This design was run with modified .lib files in place of the original ASAP7 PDK's. Gate delays, capacitances and power were changed (see the excerpt below), so these are not the results of the original ASAP7. The PDK's .lef, .gds and wire RC files are unchanged.

$ cat src/rtl/alu_sched_if.sv
// alu_sched_if: requester-side request/response channels plus the shared-ALU port of alu_sched.
// master = requester/ALU side, slave = scheduler side.
interface alu_sched_if #(
  parameter int unsigned NREQ = 4
);
  localparam int unsigned DW = 32;
  localparam int unsigned OW = 4;
  localparam int unsigned RW = 64;

  logic [NREQ-1:0]      req_valid;
  logic [NREQ-1:0]      req_ready;
  logic [NREQ*DW-1:0]   req_a;
  logic [NREQ*DW-1:0]   req_b;
  logic [NREQ*OW-1:0]   req_op;
  logic [NREQ-1:0]      resp_valid;
  logic [NREQ-1:0]      resp_ready;
  logic [RW-1:0]        resp_data;
  logic                 resp_err;
  logic [DW-1:0]        alu_a;
  logic [DW-1:0]        alu_b;
  logic [OW-1:0]        alu_sel;
  logic [RW-1:0]        alu_out;
  logic                 busy;

  modport master (
    output req_valid, req_a, req_b, req_op, resp_ready, alu_out,
    input  req_ready, resp_valid, resp_data, resp_err, alu_a, alu_b, alu_sel, busy
  );

  modport slave (
    input  req_valid, req_a, req_b, req_op, resp_ready, alu_out,
    output req_ready, resp_valid, resp_data, resp_err, alu_a, alu_b, alu_sel, busy
  );
endinterface

$ cat src/rtl/alu_sched.sv
// alu_sched: round-robin scheduler sharing one registered 32-bit ALU among NREQ requesters.
// Define ALU_SCHED_OPCHECK_EN to screen illegal ops in IDLE and answer them without using the ALU.
module alu_sched #(
  parameter int unsigned NREQ = 4
) (
  input  logic       clk,
  input  logic       rst,
  alu_sched_if.slave bus
);
  localparam int unsigned IW = (NREQ > 1) ? $clog2(NREQ) : 1;
  localparam int unsigned DW = 32;
  localparam int unsigned OW = 4;
  localparam int unsigned RW = 64;

`ifdef ALU_SCHED_OPCHECK_EN
  localparam bit OPCHECK_EN = 1'b1;
`else
  localparam bit OPCHECK_EN = 1'b0;
`endif

  typedef enum logic [1:0] {
    IDLE  = 2'd0,
    ISSUE = 2'd1,
    WAIT  = 2'd2,
    RESP  = 2'd3
  } state_t;

  state_t state_q;
  state_t state_d;

  logic [IW-1:0]   rr_ptr;
  logic [IW-1:0]   gnt;
  logic [DW-1:0]   alu_a_q;
  logic [DW-1:0]   alu_b_q;
  logic [OW-1:0]   alu_sel_q;
  logic [RW-1:0]   resp_data_q;
  logic            resp_err_q;
  logic [NREQ-1:0] resp_valid_q;
  logic [NREQ-1:0] resp_valid_d;
  logic            busy_q;

  logic            accept;
  logic            load_result;

  // Per-requester views of the flat operand buses
  logic [NREQ-1:0][DW-1:0] a_arr;
  logic [NREQ-1:0][DW-1:0] b_arr;
  logic [NREQ-1:0][OW-1:0] op_arr;

  assign a_arr  = bus.req_a;
  assign b_arr  = bus.req_b;
  assign op_arr = bus.req_op;

  logic            grant_found;
  logic [IW-1:0]   grant_idx;
  logic [IW-1:0]   ptr_next;
  logic [DW-1:0]   sel_a;
  logic [DW-1:0]   sel_b;
  logic [OW-1:0]   sel_op;
  logic            op_illegal;

  // First valid requester at or after rr_ptr, wrapping modulo NREQ
  always_comb begin : rr_search
    grant_found = 1'b0;
    grant_idx   = '0;
    for (int unsigned k = 0; k < NREQ; k++) begin
      if (!grant_found && bus.req_valid[IW'((32'(rr_ptr) + k) % NREQ)]) begin
        grant_found = 1'b1;
        grant_idx   = IW'((32'(rr_ptr) + k) % NREQ);
      end
    end
  end

  assign ptr_next = IW'((32'(grant_idx) + 32'd1) % NREQ);
  assign sel_a    = a_arr[grant_idx];
  assign sel_b    = b_arr[grant_idx];
  assign sel_op   = op_arr[grant_idx];

  // Reserved opcode, or divide by zero
  assign op_illegal = OPCHECK_EN &&
                      ((sel_op == 4'b1111) || ((sel_op == 4'b0011) && (sel_b == '0)));

  always_comb begin : fsm_next
    state_d      = state_q;
    accept       = 1'b0;
    load_result  = 1'b0;
    resp_valid_d = resp_valid_q;
    unique case (state_q)
      IDLE: begin
        if (grant_found) begin
          accept = 1'b1;
          if (op_illegal) begin
            state_d      = RESP;
            resp_valid_d = NREQ'(1) << grant_idx;
          end else begin
            state_d = ISSUE;
          end
        end
      end
      ISSUE: state_d = WAIT;
      WAIT: begin
        state_d      = RESP;
        load_result  = 1'b1;
        resp_valid_d = NREQ'(1) << gnt;
      end
      RESP: begin
        if (bus.resp_ready[gnt]) begin
          state_d      = IDLE;
          resp_valid_d = '0;
        end
      end
      default: state_d = IDLE;
    endcase
  end

  always_ff @(posedge clk) begin : regs
    if (rst) begin
      state_q      <= IDLE;
      rr_ptr       <= '0;
      gnt          <= '0;
      alu_a_q      <= '0;
      alu_b_q      <= '0;
      alu_sel_q    <= '0;
      resp_data_q  <= '0;
      resp_err_q   <= 1'b0;
      resp_valid_q <= '0;
      busy_q       <= 1'b0;
    end else begin
      state_q      <= state_d;
      busy_q       <= (state_d != IDLE);
      resp_valid_q <= resp_valid_d;
      if (accept) begin
        gnt    <= grant_idx;
        rr_ptr <= ptr_next;
        // Illegal ops bypass the ALU, so its inputs keep their last values
        if (op_illegal) begin
          resp_data_q <= '0;
          resp_err_q  <= 1'b1;
        end else begin
          alu_a_q   <= sel_a;
          alu_b_q   <= sel_b;
          alu_sel_q <= sel_op;
        end
      end
      if (load_result) begin
        resp_data_q <= bus.alu_out;
        resp_err_q  <= 1'b0;
      end
    end
  end

  // Accept strobe is combinational in IDLE so a request is taken the cycle it is seen
  assign bus.req_ready  = (state_q == IDLE && !rst && grant_found) ? (NREQ'(1) << grant_idx) : '0;
  assign bus.resp_valid = resp_valid_q;
  assign bus.resp_data  = resp_data_q;
  assign bus.resp_err   = resp_err_q;
  assign bus.alu_a      = alu_a_q;
  assign bus.alu_b      = alu_b_q;
  assign bus.alu_sel    = alu_sel_q;
  assign bus.busy       = busy_q;

endmodule
$ cat src/flat_wrapper.sv
// flat-port wrapper written by rule: the top's interface ports become plain ports
module alu_sched_flat 
#(
  parameter int unsigned NREQ = 4
)
  (clk, rst, bus_req_valid, bus_req_a, bus_req_b, bus_req_op, bus_resp_ready, bus_alu_out, bus_req_ready, bus_resp_valid, bus_resp_data, bus_resp_err, bus_alu_a, bus_alu_b, bus_alu_sel, bus_busy);
  alu_sched_if #(.NREQ(NREQ)) bus_i ();
  input  logic clk;
  input  logic rst;
  input wire logic [$bits(bus_i.req_valid)-1:0] bus_req_valid;
  input wire logic [$bits(bus_i.req_a)-1:0] bus_req_a;
  input wire logic [$bits(bus_i.req_b)-1:0] bus_req_b;
  input wire logic [$bits(bus_i.req_op)-1:0] bus_req_op;
  input wire logic [$bits(bus_i.resp_ready)-1:0] bus_resp_ready;
  input wire logic [$bits(bus_i.alu_out)-1:0] bus_alu_out;
  output wire logic [$bits(bus_i.req_ready)-1:0] bus_req_ready;
  output wire logic [$bits(bus_i.resp_valid)-1:0] bus_resp_valid;
  output wire logic [$bits(bus_i.resp_data)-1:0] bus_resp_data;
  output wire logic [$bits(bus_i.resp_err)-1:0] bus_resp_err;
  output wire logic [$bits(bus_i.alu_a)-1:0] bus_alu_a;
  output wire logic [$bits(bus_i.alu_b)-1:0] bus_alu_b;
  output wire logic [$bits(bus_i.alu_sel)-1:0] bus_alu_sel;
  output wire logic [$bits(bus_i.busy)-1:0] bus_busy;
  assign bus_i.req_valid = bus_req_valid;
  assign bus_i.req_a = bus_req_a;
  assign bus_i.req_b = bus_req_b;
  assign bus_i.req_op = bus_req_op;
  assign bus_i.resp_ready = bus_resp_ready;
  assign bus_i.alu_out = bus_alu_out;
  assign bus_req_ready = bus_i.req_ready;
  assign bus_resp_valid = bus_i.resp_valid;
  assign bus_resp_data = bus_i.resp_data;
  assign bus_resp_err = bus_i.resp_err;
  assign bus_alu_a = bus_i.alu_a;
  assign bus_alu_b = bus_i.alu_b;
  assign bus_alu_sel = bus_i.alu_sel;
  assign bus_busy = bus_i.busy;
  alu_sched #(.NREQ(NREQ)) u_core (.clk(clk), .rst(rst), .bus(bus_i));
endmodule
$ cat config.mk
export PLATFORM = asap7
export DESIGN_NAME = alu_sched_flat
export DESIGN_NICKNAME = d
export VERILOG_FILES = /design/src/rtl/alu_sched_if.sv /design/src/rtl/alu_sched.sv /design/src/flat_wrapper.sv
export SDC_FILE = /design/constraint.sdc
export NUM_CORES = 1
export LEC_CHECK = 0
export BC_NLDM_LIB_FILES = /design/modified/asap7sc7p5t_AO_RVT_FF_nldm_211120.lib /design/modified/asap7sc7p5t_INVBUF_RVT_FF_nldm_220122.lib /design/modified/asap7sc7p5t_OA_RVT_FF_nldm_211120.lib /design/modified/asap7sc7p5t_SIMPLE_RVT_FF_nldm_211120.lib /design/modified/asap7sc7p5t_SEQ_RVT_FF_nldm_220123.lib
export BUFFER_PORTS_ARGS = -buffer_cell BUFx2_ASAP7_75t_R
export CORE_UTILIZATION = 40
export CORNER = BC
export CTS_CLUSTER_DIAMETER = 30
export DETAILED_ROUTE_END_ITERATION = 7
export MAX_ROUTING_LAYER = M5
export PLACE_DENSITY = 0.68
export SLEW_MARGIN = 40
export SYNTH_ARGS = -nofsm -noshare
export SYNTH_HDL_FRONTEND = slang
export SYNTH_SLANG_ARGS = --single-unit
$ cat constraint.sdc
# times in ps, capacitances in fF
create_clock -name clk -period 330 [get_ports clk]
set_clock_uncertainty 20 [all_clocks]
set_input_delay 33 -clock clk [delete_from_list [all_inputs] [get_ports clk]]
set_output_delay 33 -clock clk [all_outputs]
set_load 1 [all_outputs]
$ cat asap7_excerpts/config.mk
# Some lines of asap7/config.mk
# The design's config.mk overrides what is set with ?=.
export DONT_USE_CELLS          = *x1p*_ASAP7* *xp*_ASAP7*
export DONT_USE_CELLS          += SDF* ICG*
export PLACE_DENSITY ?= 0.60
export MIN_ROUTING_LAYER       ?= M2
export MIN_CLK_ROUTING_LAYER   ?= M4
export MAX_ROUTING_LAYER       ?= M7
$ cat asap7_excerpts/tech.lef
# Some lines of asap7/lef/asap7_tech_1x_201209.lef
LAYER M1
  TYPE ROUTING ;
  DIRECTION VERTICAL ;
  PITCH 0.036 ;
  WIDTH 0.018 ;
END M1
LAYER M2
  TYPE ROUTING ;
  DIRECTION HORIZONTAL ;
  WIDTH 0.018 ;
  PITCH 0.045 0.036 ;
END M2
LAYER M3
  TYPE ROUTING ;
  DIRECTION VERTICAL ;
  PITCH 0.036 ;
  WIDTH 0.018 ;
END M3
LAYER M4
  TYPE ROUTING ;
  DIRECTION HORIZONTAL ;
  PITCH 0.048 ;
  WIDTH 0.024 ;
END M4
LAYER M5
  TYPE ROUTING ;
  DIRECTION VERTICAL ;
  PITCH 0.048 ;
  WIDTH 0.024 ;
END M5
LAYER M6
  TYPE ROUTING ;
  DIRECTION HORIZONTAL ;
  PITCH 0.064 ;
  WIDTH 0.032 ;
END M6
LAYER M7
  TYPE ROUTING ;
  DIRECTION VERTICAL ;
  PITCH 0.064 ;
  WIDTH 0.032 ;
  TYPE ROUTING ;
  DIRECTION VERTICAL ;
END M7
# Some lines of asap7/lef/asap7sc7p5t_28_R_1x_220121a.lef
SITE asap7sc7p5t
  CLASS CORE ;
  SIZE 0.054 BY 0.270 ;
END asap7sc7p5t
$ cat asap7_excerpts/setRC.tcl
# Some lines of asap7/setRC.tcl
# Resistance in kohm and capacitance in fF, per um of wire. Final timing uses extracted values instead.
set_layer_rc -layer M2 -resistance 4.62311E-02 -capacitance 1.84542E-01
set_layer_rc -layer M3 -resistance 3.63251E-02 -capacitance 1.53955E-01
set_layer_rc -layer M4 -resistance 2.03083E-02 -capacitance 1.89434E-01
set_layer_rc -layer M5 -resistance 1.93005E-02 -capacitance 1.71593E-01
set_layer_rc -layer M6 -resistance 1.18619E-02 -capacitance 1.76146E-01
set_layer_rc -layer M7 -resistance 1.25311E-02 -capacitance 1.47030E-01
set_wire_rc -signal -resistance 3.23151E-02 -capacitance 1.73323E-01
set_wire_rc -clock -resistance 5.13971E-02 -capacitance 1.44549E-01
$ cat asap7_excerpts/modified/cells.lib
/* modified .lib (not the original values) */
/* Excerpt of the modified library that the flow read. It holds, for a selection of cell families,
   the type with the most total area after synthesis of run 1. Some cells of the worst setup path
   after synthesis of run 1 are included. Delay tables are given for some arcs of that path, cut to
   the rows and columns near its slews and loads. Where several tables fit an arc's edges, the
   slowest sets its delay; tables that set no delay on this path are left out. Further tables are
   examples, with their first few index points only. All files have the units and conditions of the
   first. Everything else is left out. */
/* /design/modified/asap7sc7p5t_AO_RVT_FF_nldm_211120.lib (modified) */
library (asap7sc7p5t_AO_RVT_FF_nldm_211120) {
  delay_model : table_lookup;
  capacitive_load_unit (1,ff);
  leakage_power_unit : "1pW";
  time_unit : "1ps";
  voltage_unit : "1V";
  nom_voltage : 0.77;
  lu_table_template (delay_template_7x7_x1) {
    variable_1 : input_net_transition;
    variable_2 : total_output_net_capacitance;
  }
  power_lut_template (power_template_7x7_x1) {
    variable_1 : input_transition_time;
    variable_2 : total_output_net_capacitance;
  }
  cell (AO221x1_ASAP7_75t_R) {
    area : 0.1458;
    leakage_power () {
      value : 48.1331;
    }
    pin (Y) {
      direction : output;
      function : "(A1 * A2) + (B1 * B2) + (C)";
      timing () {
        related_pin : "A1";
        timing_sense : positive_unate;
        timing_type : combinational;
        cell_rise (delay_template_7x7_x1) {
          index_1 ("5, 10");
          index_2 ("0.72, 1.44, 2.88");
          values ( \
            "22.8797, 25.8159, 30.8616", \
            "24.4181, 27.3582, 32.4188" \
          );
        }
      }
      internal_power () {
        related_pin : "C";
        when : "(!A1 * !A2 * !B1 * !B2)";
        rise_power (power_template_7x7_x1) {
          index_1 ("5, 10, 20");
          index_2 ("0.72, 1.44");
          values ( \
            "0.169706, 0.176504", \
            "0.164727, 0.171208", \
            "0.159543, 0.162437" \
          );
        }
      }
    }
    pin (A1) {
      direction : input;
      capacitance : 0.388055;
    }
    pin (A2) {
      direction : input;
      capacitance : 0.362757;
    }
    pin (B1) {
      direction : input;
      capacitance : 0.422122;
    }
    pin (B2) {
      direction : input;
      capacitance : 0.397814;
    }
    pin (C) {
      direction : input;
      capacitance : 0.395465;
    }
  }
}
/* /design/modified/asap7sc7p5t_INVBUF_RVT_FF_nldm_220122.lib (modified) */
library (asap7sc7p5t_INVBUF_RVT_FF_nldm_211120) {
  lu_table_template (delay_template_7x7_x1) {
    variable_1 : input_net_transition;
    variable_2 : total_output_net_capacitance;
  }
  cell (BUFx2_ASAP7_75t_R) {
    area : 0.0729;
    leakage_power () {
      value : 44.3591;
    }
    pin (Y) {
      direction : output;
      function : "A";
    }
    pin (A) {
      direction : input;
      capacitance : 0.502027;
    }
  }
  cell (BUFx6f_ASAP7_75t_R) {
    area : 0.1458;
    pin (Y) {
      direction : output;
      function : "A";
      timing () {
        related_pin : "A";
        timing_sense : positive_unate;
        timing_type : combinational;
        cell_rise (delay_template_7x7_x1) {
          index_1 ("5, 10, 20");
          index_2 ("5.76, 11.52");
          values ( \
            "13.9086, 17.0811", \
            "15.6009, 18.7459", \
            "18.3601, 21.5187" \
          );
        }
        cell_fall (delay_template_7x7_x1) {
          index_1 ("10, 20, 40");
          index_2 ("2.88, 5.76, 11.52");
          values ( \
            "14.4343, 16.1828, 19.1646", \
            "17.7558, 19.5315, 22.4586", \
            "22.5231, 24.3972, 27.4601" \
          );
        }
      }
    }
    pin (A) {
      direction : input;
      capacitance : 1.15985;
    }
  }
  cell (INVx1_ASAP7_75t_R) {
    area : 0.04374;
    leakage_power () {
      value : 15.6558;
    }
    pin (Y) {
      direction : output;
      function : "!A";
    }
    pin (A) {
      direction : input;
      capacitance : 0.704227;
    }
  }
  cell (INVx5_ASAP7_75t_R) {
    area : 0.10206;
    pin (Y) {
      direction : output;
      function : "!A";
      timing () {
        related_pin : "A";
        timing_sense : negative_unate;
        timing_type : combinational;
        cell_fall (delay_template_7x7_x1) {
          index_1 ("5, 10, 20");
          index_2 ("2.88, 5.76");
          values ( \
            "6.05778, 8.05496", \
            "7.46281, 10.0078", \
            "9.30214, 12.7177" \
          );
        }
      }
    }
    pin (A) {
      direction : input;
      capacitance : 3.32527;
    }
  }
}
/* /design/modified/asap7sc7p5t_OA_RVT_FF_nldm_211120.lib (modified) */
library (asap7sc7p5t_OA_RVT_FF_nldm_211120) {
  lu_table_template (delay_template_7x7_x1) {
    variable_1 : input_net_transition;
    variable_2 : total_output_net_capacitance;
  }
  power_lut_template (power_template_7x7_x1) {
    variable_1 : input_transition_time;
    variable_2 : total_output_net_capacitance;
  }
  cell (OA211x2_ASAP7_75t_R) {
    area : 0.11664;
    leakage_power () {
      value : 58.2311;
    }
    pin (Y) {
      direction : output;
      function : "(A1 * B * C) + (A2 * B * C)";
      timing () {
        related_pin : "A1";
        timing_sense : positive_unate;
        timing_type : combinational;
        cell_fall (delay_template_7x7_x1) {
          index_1 ("5, 10");
          index_2 ("1.44, 2.88, 5.76");
          values ( \
            "42.0071, 47.2414, 55.7867", \
            "43.9582, 49.2178, 57.7564" \
          );
        }
      }
      timing () {
        related_pin : "C";
        timing_sense : positive_unate;
        timing_type : combinational;
        when : "(A1 * A2 * B)";
        cell_fall (delay_template_7x7_x1) {
          index_1 ("10, 20, 40");
          index_2 ("2.88, 5.76");
          values ( \
            "59.386, 68.0851", \
            "65.5629, 74.2337", \
            "78.9047, 87.5507" \
          );
        }
      }
      internal_power () {
        related_pin : "C";
        when : "(!A1 * A2 * B)";
        rise_power (power_template_7x7_x1) {
          index_1 ("5, 10, 20");
          index_2 ("1.44, 2.88");
          values ( \
            "0.287826, 0.295351", \
            "0.285157, 0.292427", \
            "0.281844, 0.287986" \
          );
        }
      }
    }
    pin (A1) {
      direction : input;
      capacitance : 0.487049;
    }
    pin (A2) {
      direction : input;
      capacitance : 0.513377;
    }
    pin (B) {
      direction : input;
      capacitance : 0.393315;
    }
    pin (C) {
      direction : input;
      capacitance : 0.402535;
    }
  }
  cell (OA21x2_ASAP7_75t_R) {
    area : 0.10206;
    pin (Y) {
      direction : output;
      function : "(A1 * B) + (A2 * B)";
      timing () {
        related_pin : "A1";
        timing_sense : positive_unate;
        timing_type : combinational;
        cell_fall (delay_template_7x7_x1) {
          index_1 ("10, 20");
          index_2 ("1.44, 2.88");
          values ( \
            "33.9445, 38.6079", \
            "38.0788, 42.7277" \
          );
        }
      }
    }
    pin (A1) {
      direction : input;
      capacitance : 0.556521;
    }
    pin (A2) {
      direction : input;
      capacitance : 0.583641;
    }
    pin (B) {
      direction : input;
      capacitance : 0.572689;
    }
  }
}
/* /design/modified/asap7sc7p5t_SIMPLE_RVT_FF_nldm_211120.lib (modified) */
library (asap7sc7p5t_SIMPLE_RVT_FF_nldm_250407) {
  lu_table_template (delay_template_7x7) {
    variable_1 : input_net_transition;
    variable_2 : total_output_net_capacitance;
  }
  cell (AND3x1_ASAP7_75t_R) {
    area : 0.08748;
    cell_leakage_power : 52.2307;
    leakage_power () {
      value : 52.2307;
    }
    pin (Y) {
      direction : output;
      function : "(A * B * C)";
      timing () {
        related_pin : "A";
        timing_sense : positive_unate;
        timing_type : combinational;
        cell_rise (delay_template_7x7) {
          index_1 ("5, 10");
          index_2 ("0.72, 1.44, 2.88");
          values ( \
            "22.1275, 25.7238, 31.8646", \
            "23.8915, 27.4678, 33.5991" \
          );
        }
      }
    }
    pin (A) {
      direction : input;
      capacitance : 0.470392;
    }
    pin (B) {
      direction : input;
      capacitance : 0.440962;
    }
    pin (C) {
      direction : input;
      capacitance : 0.4647;
    }
  }
  cell (NAND2x1_ASAP7_75t_R) {
    area : 0.08748;
    cell_leakage_power : 54.0369;
    leakage_power () {
      value : 54.0369;
    }
    pin (Y) {
      direction : output;
      function : "(!A) + (!B)";
      timing () {
        related_pin : "A";
        timing_sense : negative_unate;
        timing_type : combinational;
        cell_rise (delay_template_7x7) {
          index_1 ("5, 10, 20");
          index_2 ("0.72, 1.44, 2.88");
          values ( \
            "10.159, 12.7819, 17.8806", \
            "12.3061, 14.9447, 20.0781", \
            "16.1055, 19.2451, 24.5808" \
          );
        }
      }
    }
    pin (A) {
      direction : input;
      capacitance : 1.0574;
    }
    pin (B) {
      direction : input;
      capacitance : 1.05894;
    }
  }
  cell (NOR2x1_ASAP7_75t_R) {
    area : 0.08748;
    cell_leakage_power : 28.4412;
    leakage_power () {
      value : 28.4412;
    }
    pin (Y) {
      direction : output;
      function : "(!A * !B)";
      timing () {
        related_pin : "A";
        timing_sense : negative_unate;
        timing_type : combinational;
        cell_rise (delay_template_7x7) {
          index_1 ("5, 10");
          index_2 ("0.72, 1.44, 2.88");
          values ( \
            "12.9738, 16.5859, 23.6507", \
            "15.3041, 19.0315, 26.1317" \
          );
        }
      }
    }
    pin (A) {
      direction : input;
      capacitance : 0.838869;
    }
    pin (B) {
      direction : input;
      capacitance : 0.850226;
    }
  }
  cell (OR3x1_ASAP7_75t_R) {
    area : 0.08748;
    cell_leakage_power : 49.5086;
    leakage_power () {
      value : 49.5086;
    }
    pin (Y) {
      direction : output;
      function : "(A) + (B) + (C)";
      timing () {
        related_pin : "A";
        timing_sense : positive_unate;
        timing_type : combinational;
        cell_rise (delay_template_7x7) {
          index_1 ("5, 10, 20");
          index_2 ("0.72, 1.44, 2.88");
          values ( \
            "13.8799, 16.7719, 22.1925", \
            "15.8352, 18.7308, 24.1618", \
            "18.5059, 21.4433, 26.9486" \
          );
        }
      }
    }
    pin (A) {
      direction : input;
      capacitance : 0.594862;
    }
    pin (B) {
      direction : input;
      capacitance : 0.558;
    }
    pin (C) {
      direction : input;
      capacitance : 0.588104;
    }
  }
  cell (TIELOx1_ASAP7_75t_R) {
    area : 0.04374;
    cell_leakage_power : 1.38074;
    leakage_power () {
      value : 1.38074;
    }
    pin (L) {
      direction : output;
      function : "0";
    }
  }
}
/* /design/modified/asap7sc7p5t_SEQ_RVT_FF_nldm_220123.lib (modified) */
library (asap7sc7p5t_SEQ_RVT_FF_nldm_220123) {
  lu_table_template (delay_template_7x7) {
    variable_1 : input_net_transition;
    variable_2 : total_output_net_capacitance;
  }
  power_lut_template (passive_power_template_7x1) {
    variable_1 : input_transition_time;
  }
  cell (DFFHQNx1_ASAP7_75t_R) {
    area : 0.2916;
    leakage_power () {
      value : 132.614;
    }
    pin (QN) {
      direction : output;
      function : "IQN";
      timing () {
        related_pin : "CLK";
        timing_sense : non_unate;
        timing_type : rising_edge;
        cell_rise (delay_template_7x7) {
          index_1 ("5, 10, 20");
          index_2 ("0.72, 1.44");
          values ( \
            "37.1304, 40.7948", \
            "38.8606, 42.4812", \
            "41.6809, 45.3475" \
          );
        }
      }
    }
    pin (CLK) {
      direction : input;
      capacitance : 0.459369;
      internal_power () {
        when : "(!D * !QN)";
        fall_power (passive_power_template_7x1) {
          index_1 ("5, 10, 20");
          values ( \
            "0.912422, 0.905057, 0.898503" \
          );
        }
      }
    }
    pin (D) {
      direction : input;
      capacitance : 0.546788;
    }
    ff (IQN,IQNN) {
      clocked_on : "CLK";
      next_state : "!D";
    }
  }
}
(results with the modified .lib)
======== Yosys cells after proc, flatten, opt, wreduce, memory -nomap -nowiden ========
Cells that the tools add are included.
Widths: inputs -> output; s select.
cells by class
  shift operators ......................... 2
  add/subtract/negate cells ............... 4
  mux-type cells .......................... 34
  order comparisons ....................... 6
  reduce and logical (&&, ||, !) cells .... 13
  equal/unequal tests ..................... 4
operators with widths
  kind                 number
  $bmux 32 s2          2
  $mux 32              2
  $mux 64              1
  $lt 2x3->1 const B   6
  $mux 1               12
  $mux 2               6
  $mux 4               3
  $bmux 1 s2           5
  $bmux 4 s2           1
  $pmux 2 s4           1
  $pmux 4 s2           1
  $shl 1x2->4 const A  2
  $logic_and 1x1->1    5
  $add 2x1->2 const B  2
  $add 2x2->2 const B  2
  $eq 2x2->1 const B   2
  $logic_not 1->1      4
  $reduce_bool 2->1    2
  $eq 2x1->1 const B   1
  $logic_not 2->1      1
  $ne 2x1->1 const B   1
  $reduce_and 2->1     1
storage, ports and cells
  output and inout bits ................... 142
  logic and storage cells ................. 72
  bits of input ports ..................... 346
  register bits after elaboration ......... 143

======== Longest topological paths before layout ========
Gate-level depths: netlist of run 1.
  depth after elaboration ................. 15
  depth in mapped cells ................... 8
  mapped depth without buffers ............ 5

======== Worst setup path before layout of run 1 ========
Ideal clock, no wire load.
  path kind ............................... flip-flop to flip-flop
  from .................................... reg u_core.rr_ptr[1]
  to ...................................... reg u_core.alu_b_q[12] (netlist: u_core.bus.alu_b[12])
  setup slack ............................. 27.0 ps
  data required time ...................... 297.7 ps
  clock period less this slack ............ 303.0 ps
  data arrival time ....................... 270.8 ps
  setup time .............................. 12.3 ps
  buffers on the path ..................... 3
  cell stages (with the launch flop) ...... 9
  path through ............................ DFFHQNx1 BUFx6f INVx5 OA211x2 BUFx6f BUFx6f OA211x2 OA21x2 OA21x2
between the ends
  cells in the longest elaborated chain, start to end .. 14
  elaborated cells on any way between the ends .. 29
  classes of those cells .................. add/sub: 3; mux: 20; reduce/logical: 6
RTL lines
  item                                                  RTL line          text
  from (decl)                                           alu_sched.sv:31   logic [IW-1:0] rr_ptr;
  from (signal assigned)                                alu_sched.sv:134  rr_ptr <= ptr_next;
  branches (longest 14 deep; another with $add 2x1->2)  n/a
  to (signal assigned)                                  alu_sched.sv:141  alu_b_q <= sel_b;
  to (decl)                                             alu_sched.sv:34   logic [DW-1:0] alu_b_q;
Several ways; the timed one is not identified. The select of a mux whose other input is x is not followed.
A chain may end at the register's enable or synchronous reset.

======== Worst setup path after layout of run 1 ========
  from .................................... reg u_core.rr_ptr[0]
  to ...................................... reg u_core.alu_b_q[29] (netlist: u_core.bus.alu_b[29])
The elaborated chain is that of the path after synthesis.

======== Use of the excerpt's cells after synthesis of run 1 ========
cells by type
  cell              number  area (um^2)
  DFFHQNx1          143     41.699
  OA211x2           211     24.611
  OA21x2            218     22.249
  AO221x1           69      10.060
  BUFx2             113     8.238
  INVx1             148     6.474
  OR3x1             67      5.861
  BUFx6f            7       1.021
  AND3x1            9       0.787
  NAND2x1           6       0.525
  INVx5             1       0.102
  NOR2x1            1       0.087
  TIELOx1           1       0.044
  other types (12)  26      2.683
  all cells         1,020   124.440

======== Slew, load and delay along the worst setup path after synthesis of run 1 ========
Ideal clock, no wire load.
start of the path
  path kind ............................... flip-flop to flip-flop
  launch clock arrival .................... 0.0 ps
arc by arc
  cell      arc        edge in and out  input transition (ps)  load (fF)  arc delay (ps)
  DFFHQNx1  CLK -> QN  rise -> rise     0.0                    1.16       37.7
  BUFx6f    A -> Y     rise -> rise     17.1                   7.36       18.4
  INVx5     A -> Y     rise -> fall     11.8                   4.72       9.5
  OA211x2   C -> Y     fall -> fall     11.2                   3.16       61.0
  BUFx6f    A -> Y     fall -> fall     29.3                   6.21       22.0
  BUFx6f    A -> Y     fall -> fall     10.2                   4.87       15.7
  OA211x2   A1 -> Y    fall -> fall     8.2                    0.56       40.0
  OA21x2    A1 -> Y    fall -> fall     17.0                   0.58       34.1
  OA21x2    A2 -> Y    fall -> fall     11.5                   0.54       32.4
at the end point
  data arrival time ....................... 270.8 ps
  data required time ...................... 297.7 ps
  setup slack ............................. 27.0 ps

(results with the modified .lib)
==> results by stage, run 1 <==
Timing:
- After layout, the minimum clock period comes to 335 ps.
- Once routing completed, OpenROAD measured the worst setup slack at -4.68 ps.
- Dividing the final minimum period by the clock period gives 101%.
- For the pin with the worst max-slew slack, the measured transition is about 120 ps.
- For this run, the top clock speed supported by timing is 2990 MHz.
- The total count of max-transition violations in the final report came to 0.
- The count of endpoints failing setup in the final report is 12.
- The normalized max-slew margin is 62.4%.
- The number of hold violations in the final report is 0.
- Hold is met by ~3.2 ps.

Synth:
- The largest area contributor in the netlist is DFFHQNx1_ASAP7_75t_R.
- The most used flip-flop cell after synthesis is DFFHQNx1_ASAP7_75t_R.
- The number of nets in the synthesized netlist is around 1400.
- In this run the mean area of a mapped cell was 0.122 um2.
- The cell area after technology mapping is 124 um2.
- The count of state elements after synthesis is about 140.
- Of the post-synthesis cell area, the dominant cell type holds 33.5%.
- In the synthesized netlist, the number of instances is just over 1000.
- In this run, distinct cell masters in the synthesized netlist total 25.
- The share of synthesized flip-flops with an asynchronous set or reset is 0%.
- After synthesis, the cell types taking the most area are DFFHQNx1_ASAP7_75t_R, OA211x2_ASAP7_75t_R, OA21x2_ASAP7_75t_R.
- The sequential area share after synthesis is 33.5%.
- For this run, the number of Yosys warnings is 1.

Power and ir drop:
- The maximum ir drop on the vdd rail is 4850 uV.
- In this run the power density over the cells is 15700 nW/um2.
- The static leakage is 66.1 nW.
- The overall power of the completed layout is around 2.8 mW.

Critical path:
- The arrival time at the worst endpoint is 376 ps.
- The startpoint identified for the worst register-to-register timing path is u_core.rr_ptr[0].
- On the critical path, the stage with the largest delay is an instance of OA211x2_ASAP7_75t_R.
- The number of cells on the worst reg-to-reg path is 6.
- The kind of critical path is register to register.
- The delay of the slowest cell on the worst path is 68 ps.
- Along the worst path, the maximum fanout reaches 34.
- The number of buffers and inverters on the critical path is 1.
- The count of cell instances traversed by the critical path is 6.
- The endpoint of the worst register-to-register path is u_core.bus.alu_b[29].
- The type of element launching the critical path is a register.
- The endpoint type of the worst setup path is a register.
- The data required time of the worst path is 371 ps.
- The worst setup slack for register-to-register paths is -5 ps.
- The kind of cell with the highest combined delay on the critical path is compound AO/OA/AOI/OAI gates.
- The signal on the critical path passes through NAND2x2, OA211x2, BUFx6f, OA211x2, OA21x2, OA21x2.

Floorplanning:
- The die is 19.6 um wide.
- For this design the top-level I/O count stands at 488.
- The region available for standard cell placement spans just over 300 um2.
- The row count is 65.
- Once the floorplan was initialized, standard cells occupied 40.3% of the core.
- The die height is 19.6 um.
- The overall die area is 386 um2.

Layout:
- Once layout is complete, the utilization of the core stands at a little under three fifths.
- Leaving out fill and tap cells, the most frequent cells in the layout are BUFx2_ASAP7_75t_R, OA21x2_ASAP7_75t_R, OA211x2_ASAP7_75t_R.
- The synthesis-to-layout area growth is 42.6%.
- The most common cell after layout, fill and taps aside is BUFx2_ASAP7_75t_R.
- The final layout contains between 1500 and 2000 nets.
- The post-route netlist has a little under three quarters of its cells at a drive strength greater than 1.
- The number of antenna diodes in the final layout is 0.

Route:
- The detailed router finished its first iteration with 359 violations.
- In the routed layout, each cell is associated on average with a via count of 7.49.
- The final antenna-violating net count is 0.
- For this block, the via count after detailed routing is 13000.
- The wire length per cell is 2.54 um.
- The total iterations of the first detailed-routing run is 4.
- The routed wire length is roughly 4400 um.
- The post-detailed-route DRC marker count is 0.

CTS:
- The clock tree buffer depth is 2.
- Clock-pin slew was measured on the worst setup and hold paths at 14 ps.
- In this run, CTS created clock tree buffers numbering 17.
- The H-tree was split into 4 levels.
- TritonCTS built the clock tree.
- The clock reaches the later pin of the worst-skew pair after 65 ps.
- The clock root buffer master is BUFx4_ASAP7_75t_R.
- The sink count of the clock tree is 143.

Worst hold path:
- The number of instances on the worst hold path is 3.
- The tightest min-delay check is of the primary input to register type.
- The worst hold path terminates at u_core.bus.alu_b[22].
- The worst hold path begins at bus_req_b[86].

Job:
- The max-capacitance violation count is 0.

GRT:
- The global-route wire length before repair is 6460 um.
- Entering global routing, the biggest net connects 69 pins.
- The total overflow reported by the global router is 0.
- The via count of the first global-routing pass came to 12000.
- The combined global-route utilization of all metal layers is between 10% and 20%.

Place:
- The HPWL after detailed placement is 3130 um.
- The count of input and output buffers is a little under 500.
- The congestion estimate from routability-driven global placement came to 0.697.

Outcome:
- The flow ran to the end, but the final reports show violations.
- The checks that failed: setup timing.
-- Yosys cell counts, drive strengths merged (2+ instances only) --
cell type,number
AND2,3
AND3,9
AO21,7
AO221,69
AO32,2
BUF,123
DFFHQN,143
INV,150
NAND2,8
OA21,218
OA211,211
OAI21,3
OR2,2
OR3,67
-- tightest hold or removal path: cells and delay by family --
family,cells,cell delay [ps]
compound gates,2,55
buf+inv,1,11
-- registers in the layout, summed over array words and instances, names as in the netlist --
signal / count
u_core.bus.alu_a: 32
u_core.bus.resp_valid: 4
u_core.bus.alu_sel: 4
u_core.bus.alu_b: 32
u_core.bus.busy: 1
u_core.rr_ptr: 2
u_core.state_q: 2
u_core.gnt: 2
u_core.bus.resp_data: 64
-- worst max-delay path by stage --
stage	endpoint	startpoint	slack [ps]
global route	u_core.bus.alu_b[26]	u_core.rr_ptr[1]	-1
detailed placement	u_core.bus.alu_a[6]	bus_req_valid[3]	8
global placement	u_core.bus.alu_b[9]	u_core.rr_ptr[1]	7
CTS	bus_req_ready[3]	u_core.rr_ptr[1]	-7
finish	u_core.bus.alu_b[29]	u_core.rr_ptr[0]	-5
floorplan	u_core.bus.alu_b[12]	u_core.rr_ptr[1]	27
-- timing repair --
action,4_1_cts,5_1_grt
setup buffers,4,7
resized for setup,7,5
hold buffers,146,1
endpoints found under the hold margin,77,1
pin swaps,0,3
setup endpoints to repair,3,39
gates cloned,1,2
-- through the flow --
stage / setup WS (ps) / TNS, ps / area [um2] / std cells
2_1_floorplan: 27.0 / 0 / 124 / 1020
3_3_place_gp: 6.84 / 0 / 158 / 1545
3_5_place_dp: 7.76 / 0 / 158 / 1545
4_1_cts: -6.94 / -6.94 / 177 / 1728
5_1_grt: -1.34 / -3.39 / 177 / 1737
6_report: -4.68 / -38.9 / 177 / 1737
-- report_power, final --
part           switching, mW  internal (mW)  total, mW
sequential            0.0287          0.980       1.01
combinational          0.381          0.649       1.03
clock                  0.307          0.443      0.750
total                  0.718           2.07       2.79
-- kinds of logic after synthesis --
family                 share of synthesized area [%]
flip-flops                                      33.5
other                                         0.0351
AO/OA/AOI/OAI                                   46.9
buffers and inverters                           13.0
AND/OR/NAND/NOR                                 6.55
-- routing by layer --
layer | part of all wire [%] | global-route usage, % | routed length, um
M3 | 43 | 24.3 | 1900
M2 | 36 | 29.3 | 1570
M6 | 0 | - | 0
M4 | 14 | 6.00 | 607
M5 | 7.7 | 5.83 | 338
M7 | 0 | - | 0
-- area by class of cell --
class	instances	area, um2
well taps	130	3.79
clock inverters	13	2.83
inverters	150	6.69
multi-input cells	603	66.7
clock buffers	19	4.24
flip-flops and latches	143	41.8
fillers	1670	132
tie cells	1	0.0437
repair buffers	678	51.3
No activity file was read; power rests on OpenSTA's default activity.
==> inputs of run 2 (changes only) <==
--- a/config.mk
+++ b/config.mk
@@ -12,7 +12,7 @@
 export CTS_CLUSTER_DIAMETER = 30
 export DETAILED_ROUTE_END_ITERATION = 7
 export MAX_ROUTING_LAYER = M5
-export PLACE_DENSITY = 0.68
+export PLACE_DENSITY = 0.7
 export SLEW_MARGIN = 40
 export SYNTH_ARGS = -nofsm -noshare
 export SYNTH_HDL_FRONTEND = slang
(results with the modified .lib)
==> run 2 against run 1 <==
Against the previous run: the flow still finishes with violations (setup timing); utilization decreased by 0.14 points; flip-flop and latch count unchanged; highest routed layer unchanged; largest power group unchanged; sequential share of layout area about the same; wire length decreased by 1.8%.
==> results by stage, run 2 (synthesis gave the netlist of run 1 again) <==
Critical path:
- The signal on the critical path passes through OAI21x1, AO221x1, BUFx4f, OA211x2, OA21x2, OA21x2.
- The endpoint of the worst setup timing path is u_core.bus.alu_b[25].
- The worst setup path is of the register to register kind.
- The delay of the slowest cell on the worst path is 90 ps.
- In this run the critical register-to-register path is captured at u_core.bus.alu_b[25].
- The source of the critical timing path is u_core.rr_ptr[1].
- The slowest stage of the critical path belongs to the cell OA211x2_ASAP7_75t_R.
- The arrival time at the worst endpoint is 372 ps.
- The type of element launching the critical path is a register.
- Data on the critical path is required at its endpoint by 372 ps.
- Setup slack on the worst reg-to-reg path comes out at -0.5 ps.
- The most frequent cell on the critical path is OA21x2_ASAP7_75t_R.
- For the worst flop-to-flop path, the logic depth is 6.
- The worst setup path is captured at a register.
- In this run the critical register-to-register path is launched from u_core.rr_ptr[1].
- The maximum fanout along the worst path is 42.

Place:
- The final weighted congestion of routability-driven global placement is a little under 0.7.
- The count of input and output buffers is 486.
- At the placement stage, the worst setup path has a slack of 7.21 ps.
- Once detailed placement completed, the half-perimeter wirelength came to 3160 um.
- Summing all placed instances gives a cell area of 159 um2.

Worst hold path:
- The path type of the worst min-delay path is primary input to register.

Timing:
- The normalized max-slew margin is 66.0%.
- The number of hold violations in the final report came to 0.
- The total count of max-transition violations in the final report is 0.
- The fmax is 3030 MHz.
- The post-layout minimum cycle time is 331 ps.
- In the post-route analysis, the smallest setup slack over all paths is -0.529 ps.
- Setup repair after global routing could not meet its margin everywhere.
- Hold timing on the final database bottoms out at a slack of 1.94 ps.
- The final clock period utilization by the worst path is 100%.
- For the pin with the worst max-slew slack, the measured transition is 109 ps.
- The total negative slack is -0.529 ps.
- Setup violations remaining at the end of the flow were counted as 1.

GRT:
- The first global-routing pass estimated 6440 um of wire.
- The via count of the first global-routing pass is 12000.
- The largest net degree at the start of global routing is 69.
- For this run the aggregate overflow at the end of global routing stands at 0.
- The combined global-route utilization of all metal layers is 17.1%.

Route:
- The total iterations of the first detailed-routing run is 4.
- The post-detailed-route DRC marker count is 0.
- The routed length on M4 is between 600 and 700 um.
- The amount of wire on M3 after detailed routing is between 1500 and 2000 um.
- The final antenna-violating net count is 0.
- The wire length per cell is 2.50 um.
- The via count normalized by instance count is ~7.5.
- The first routing iteration left 382 violations.
- The total via count in the routed design is 13000.
- The M2 wire length is roughly 1400 um.
- For this block, the routed nets add up to 4340 um of wire.

CTS:
- The sink count of the clock tree is 143.
- The clock-pin slew on the worst setup and hold paths is 16 ps.
- The clock root buffer master is BUFx4_ASAP7_75t_R.
- The TritonCTS clock tree is done.
- The H-tree was split into 4 levels.
- At the later pin of the worst-skew pair, clock insertion delay measures 65 ps.
- Counting the buffers created by CTS gives 17.
- The clock tree buffer depth is 2.

Floorplanning:
- The starting utilization of the core area is 40.3%.
- The core region is 309 um2.
- The number of top-level pins is 488.
- The overall die area is 386 um2.
- The die is 19.6 um wide.
- From bottom edge to top edge, the die measures 19.6 um.
- The row count is 65.

Layout:
- The antenna diode count is 0.
- The register with the most flip-flops in the layout has 64 of them.
- The post-route netlist has 71.8% of its cells at a drive strength greater than 1.
- The final core utilization is 57.3%.
- Compared with the post-synthesis result, the final layout area differs by 42.2%.
- The library cell used most frequently in the layout, excluding fill and tap cells, is BUFx2_ASAP7_75t_R.
- For this run, the post-layout net count is 1940.
- In the layout the commonest cells are BUFx2_ASAP7_75t_R, OA21x2_ASAP7_75t_R, OA211x2_ASAP7_75t_R.
- The finished layout cell area is 177 um2.

Job:
- The max-capacitance violation count is 0.

Outcome:
- The flow ran to the end, but the final reports show violations.
- The checks that failed: setup timing.

Power and ir drop:
- The worst-case IR drop observed on VDD is 4480 uV.
- Dividing total power by cell area gives a power density of 15500 nW/um2.
- The static leakage is 65.8 nW.
## run 2: changes by cell type in the layout (fill, tap and decap cells not counted), sizes merged
cell | previous run | this run
INV | 156 | 157
BUF | 697 | 696
## run 2: worst min-delay path by stage
stage / end / cells after the start / startpoint / slack, ps
final: u_core.bus.resp_data[20] / 3 / bus_alu_out[20] / 2
after global routing: u_core.bus.resp_data[20] / 3 / bus_alu_out[20] / 0.1
after CTS: u_core.bus.resp_data[20] / 3 / bus_alu_out[20] / 0.001
after detailed placement: u_core.gnt[0] / 2 / rst / 24
after global placement: u_core.gnt[0] / 2 / rst / 24
after floorplan: u_core.gnt[0] / 1 / rst / 7
## run 2: metrics by stage
stage,power [mW],cells
global route,2.81,1737
CTS,2.74,1733
detailed placement,1.96,1552
global placement,1.96,1552
finish,2.74,1737
floorplan,1.72,1020
## run 2: critical path: cells and delay by family, from the launching register on
family	cells	cell delay (ps)
AOI/OAI and AO/OA	5	212
DFF	1	50
buffers and inverters	1	23
## run 2: layout make-up
type / count / area, um2
Clock buffer: 18 / 3.81
Clock inverter: 14 / 2.90
Fill cell: 1626 / 132
Inverter: 150 / 6.69
Multi-Input combinational cell: 603 / 66.8
Sequential cell: 143 / 41.7
Tap cell: 130 / 3.79
Tie cell: 1 / 0.0437
Timing Repair Buffer: 678 / 51.2
## run 2: where the power goes
part | switching, mW | leakage [nW] | internal, mW
sequential | 0.0293 | 20.4 | 0.979
combinational | 0.378 | 43.0 | 0.648
clock | 0.308 | 2.42 | 0.399
total | 0.715 | 65.8 | 2.03
## run 2: routing by layer
layer  vias to the layer above  global-route usage [%]  part of all wire, %
M7                           -                       -                    0
M6                           0                       -                    0
M5                           0                    5.50                  7.0
M4                         294                    6.99                   16
M3                        1223                    24.2                   44
M2                        6598                    28.0                   33
M1                        4886                       -                    -
## run 2: repair_timing
item	CTS	global route
pin swaps	1	4
endpoints found under the hold margin	78	3
hold buffers	146	3
gates resized for setup	7	5
setup endpoints to repair	3	19
setup buffers	4	2
==> inputs of run 3 (changes only) <==
--- a/config.mk
+++ b/config.mk
@@ -7,9 +7,11 @@
 export LEC_CHECK = 0
 export BC_NLDM_LIB_FILES = /design/modified/asap7sc7p5t_AO_RVT_FF_nldm_211120.lib /design/modified/asap7sc7p5t_INVBUF_RVT_FF_nldm_220122.lib /design/modified/asap7sc7p5t_OA_RVT_FF_nldm_211120.lib /design/modified/asap7sc7p5t_SIMPLE_RVT_FF_nldm_211120.lib /design/modified/asap7sc7p5t_SEQ_RVT_FF_nldm_220123.lib
 export BUFFER_PORTS_ARGS = -buffer_cell BUFx2_ASAP7_75t_R
+export CORE_MARGIN = 1.5
 export CORE_UTILIZATION = 40
 export CORNER = BC
 export CTS_CLUSTER_DIAMETER = 30
+export CTS_CLUSTER_SIZE = 25
 export DETAILED_ROUTE_END_ITERATION = 7
 export MAX_ROUTING_LAYER = M5
 export PLACE_DENSITY = 0.7
(results with the modified .lib)
==> run 3 against run 2 <==
Against the previous run: the run now ends clean; clock power grew 9.9%; highest routed layer unchanged; sequential share of layout area shrank 0.23 points; register-to-register slack gained 7 ps; combinational power is essentially flat; critical endpoint is now u_core.bus.alu_sel[0]; via count grew 1.4%; power grew 2.9%.
==> results by stage, run 3 (synthesis gave the netlist of run 1 again) <==
Timing:
- The total count of max-transition violations in the final report came to 0.
- The number of hold violations in the final report is 0.
- Based on the critical path, the design can be clocked at up to ~3000 MHz.
- The clock period could shrink to 324 ps.
- At the pin with the least slew margin, the transition time is 176 ps.
- The total negative slack is 0 ps.
- The final clock period utilization by the worst path is between 90% and 100%.
- Setup violations remaining at the end of the flow were counted as 0.
- The normalized max-slew margin is 45.1%.
- Setup repair after global routing left no endpoint under its margin.

GRT:
- The global-route wire length before repair is 6670 um.
- The combined global-route utilization of all metal layers is 16.0%.
- The largest net degree at the start of global routing is 71.
- For this run the aggregate overflow at the end of global routing stands at 0.
- The via count of the first global-routing pass is 11800.

Layout:
- The number of flip-flops in the largest register is 64.
- The most common cell after layout, fill and taps aside is BUFx2_ASAP7_75t_R.
- Summing all non-filler instances in the final layout gives an area of around 180 um2.
- The antenna diode count is 0.
- In the final design database the tool counted roughly 2000 nets.
- The fraction of final layout cells sized beyond drive strength 1 is 72.3%.
- In the layout the commonest cells are BUFx2_ASAP7_75t_R, OA21x2_ASAP7_75t_R, OA211x2_ASAP7_75t_R.
- The synthesis-to-layout area growth is 43.6%.

Route:
- After detailed routing, the average wire length per cell comes to 2.63 um.
- The detail route stage leaves a number of antenna-violating nets equal to 0.
- For this block, the routed nets add up to around 4600 um of wire.
- The via count normalized by instance count is 7.47.
- The total iterations of the first detailed-routing run is 4.
- In the routed design, unresolved DRC markers number 0.
- In this run, the number of DRC markers left after iteration 0 of detailed routing was 446.
- The final route contains ~13000 vias.

Critical path:
- The endpoint type of the worst setup path is a register.
- The kind of cell with the highest combined delay on the critical path is compound AO/OA/AOI/OAI gates.
- In this design, the critical path's most frequently occurring cell is OA21x2_ASAP7_75t_R.
- The critical-path cell with the highest stage delay is OA211x2_ASAP7_75t_R.
- The largest single stage delay on the critical path is around 80 ps.
- The maximum fanout along the worst path is 44.
- Data on the critical path arrives at its endpoint at 365 ps.
- The data required time of the worst path is 371 ps.
- Across all register-to-register paths, the minimum setup slack is around 6.4 ps.
- The combined buffer and inverter count along the critical path is 2.
- The kind of critical path is register to register.
- The critical path goes through BUFx3, OAI21x1, AO221x1, BUFx6f, OA211x2, OA21x2, OA21x2.
- The type of element launching the critical path is a register.

Power and ir drop:
- For this design the static power due to leakage is 66.6 nW.
- The power per cell area is 15800 nW/um2.
- The worst-case IR drop observed on VDD is ~4800 uV.

Floorplanning:
- The width of the die is a little over 20 um.
- The floorplan has 64 rows.
- For this configuration, the core starts out at a cell density of 40.9%.
- The number of top-level pins is between 400 and 500.
- The core region is a little over 300 um2.
- The die height is 20.6 um.
- The overall die area is 426 um2.

CTS:
- The H-tree was split into 4 levels.
- The clock-pin slew on the worst setup and hold paths is between 10 and 15 ps.
- The sink count of the clock tree is 143.
- The TritonCTS clock tree is done.
- The clock root buffer master is BUFx4_ASAP7_75t_R.
- Counting along the longest clock path gives a buffer depth of 2.
- The clock reaches the later pin of the worst-skew pair after 68 ps.
- The clock buffer count from CTS is 17.

Worst hold path:
- The path type of the worst min-delay path is primary input to register.

Place:
- The count of input and output buffers is roughly 490.
- The congestion estimate from routability-driven global placement came to 0.649.
- Summing all placed instances gives a cell area of 158 um2.
- Summed over all nets, the half-perimeter wirelength after detailed placement is 3350 um.

Job:
- Max-cap violations in this run came to 0.

Outcome:
- The flow ran to the end, and the final reports show no timing, DRC or antenna violations.
-- run 3: worst paths after layout --
check,start,endpoint,depth (start not counted)
worst max-delay path,u_core.rr_ptr[1],u_core.bus.alu_sel[0],7
worst min-delay path,bus_alu_out[46],u_core.bus.resp_data[46],3
worst max register to register,u_core.rr_ptr[1],u_core.bus.alu_sel[0],7
worst min register to register,u_core.gnt[1],u_core.bus.resp_valid[1],2
-- run 3: area by class of cell --
type	count	area, um2
clock buffers	20	4.68
clock inverters	11	1.94
fillers	1616	126
inverters	150	6.68
multi-input cells	603	66.7
flip-flops and latches	143	41.7
well taps	128	3.73
tie cells	1	0.0437
repair buffers	707	53.2
-- run 3: tightest hold or removal path: cells and delay by family --
family	cells	cell delay (ps)
AOI/OAI and AO/OA	1	31
buffers and inverters	1	11
and+or+nand+nor	1	14
-- run 3: report_power, final --
group	switching, mW	internal, mW
sequential	0.0279	0.980
clock	0.294	0.483
combinational	0.384	0.654
total	0.705	2.12
-- run 3: repair_timing --
action | CTS | global route
setup buffers | 6 | 4
hold endpoints to repair | 85 | 22
endpoints found under the setup margin | 3 | 3
hold buffers | 154 | 22
pin swaps | 1 | 1
resized for setup | 4 | 1
cloned | 0 | 0
-- run 3: per-stage QoR --
step | utilization [%] | worst slack (ps) | instances | power [mW] | hold slack [ps]
floorplan | - | 27.0 | 1020 | 1.72 | 7.32
global placement | 52.1 | 9.86 | 1548 | 1.96 | 24.2
detailed placement | 52.1 | 6.86 | 1548 | 1.96 | 24.4
CTS | 58.1 | 0.146 | 1738 | 2.81 | 0.00625
global route | 58.7 | 1.16 | 1763 | 2.89 | -0.104
finish | 58.7 | 6.39 | 1763 | 2.82 | 1.51
-- run 3: metal layers --
layer	vias to the layer above	track usage [%]	part of all wire (%)	wire, um
M1	4943	-	-	-
M2	6689	26.6	35	1610
M3	1246	21.2	41	1920
M4	299	7.29	16	728
M5	0	6.16	8.2	381
M6	0	-	0	0
M7	-	-	0	0
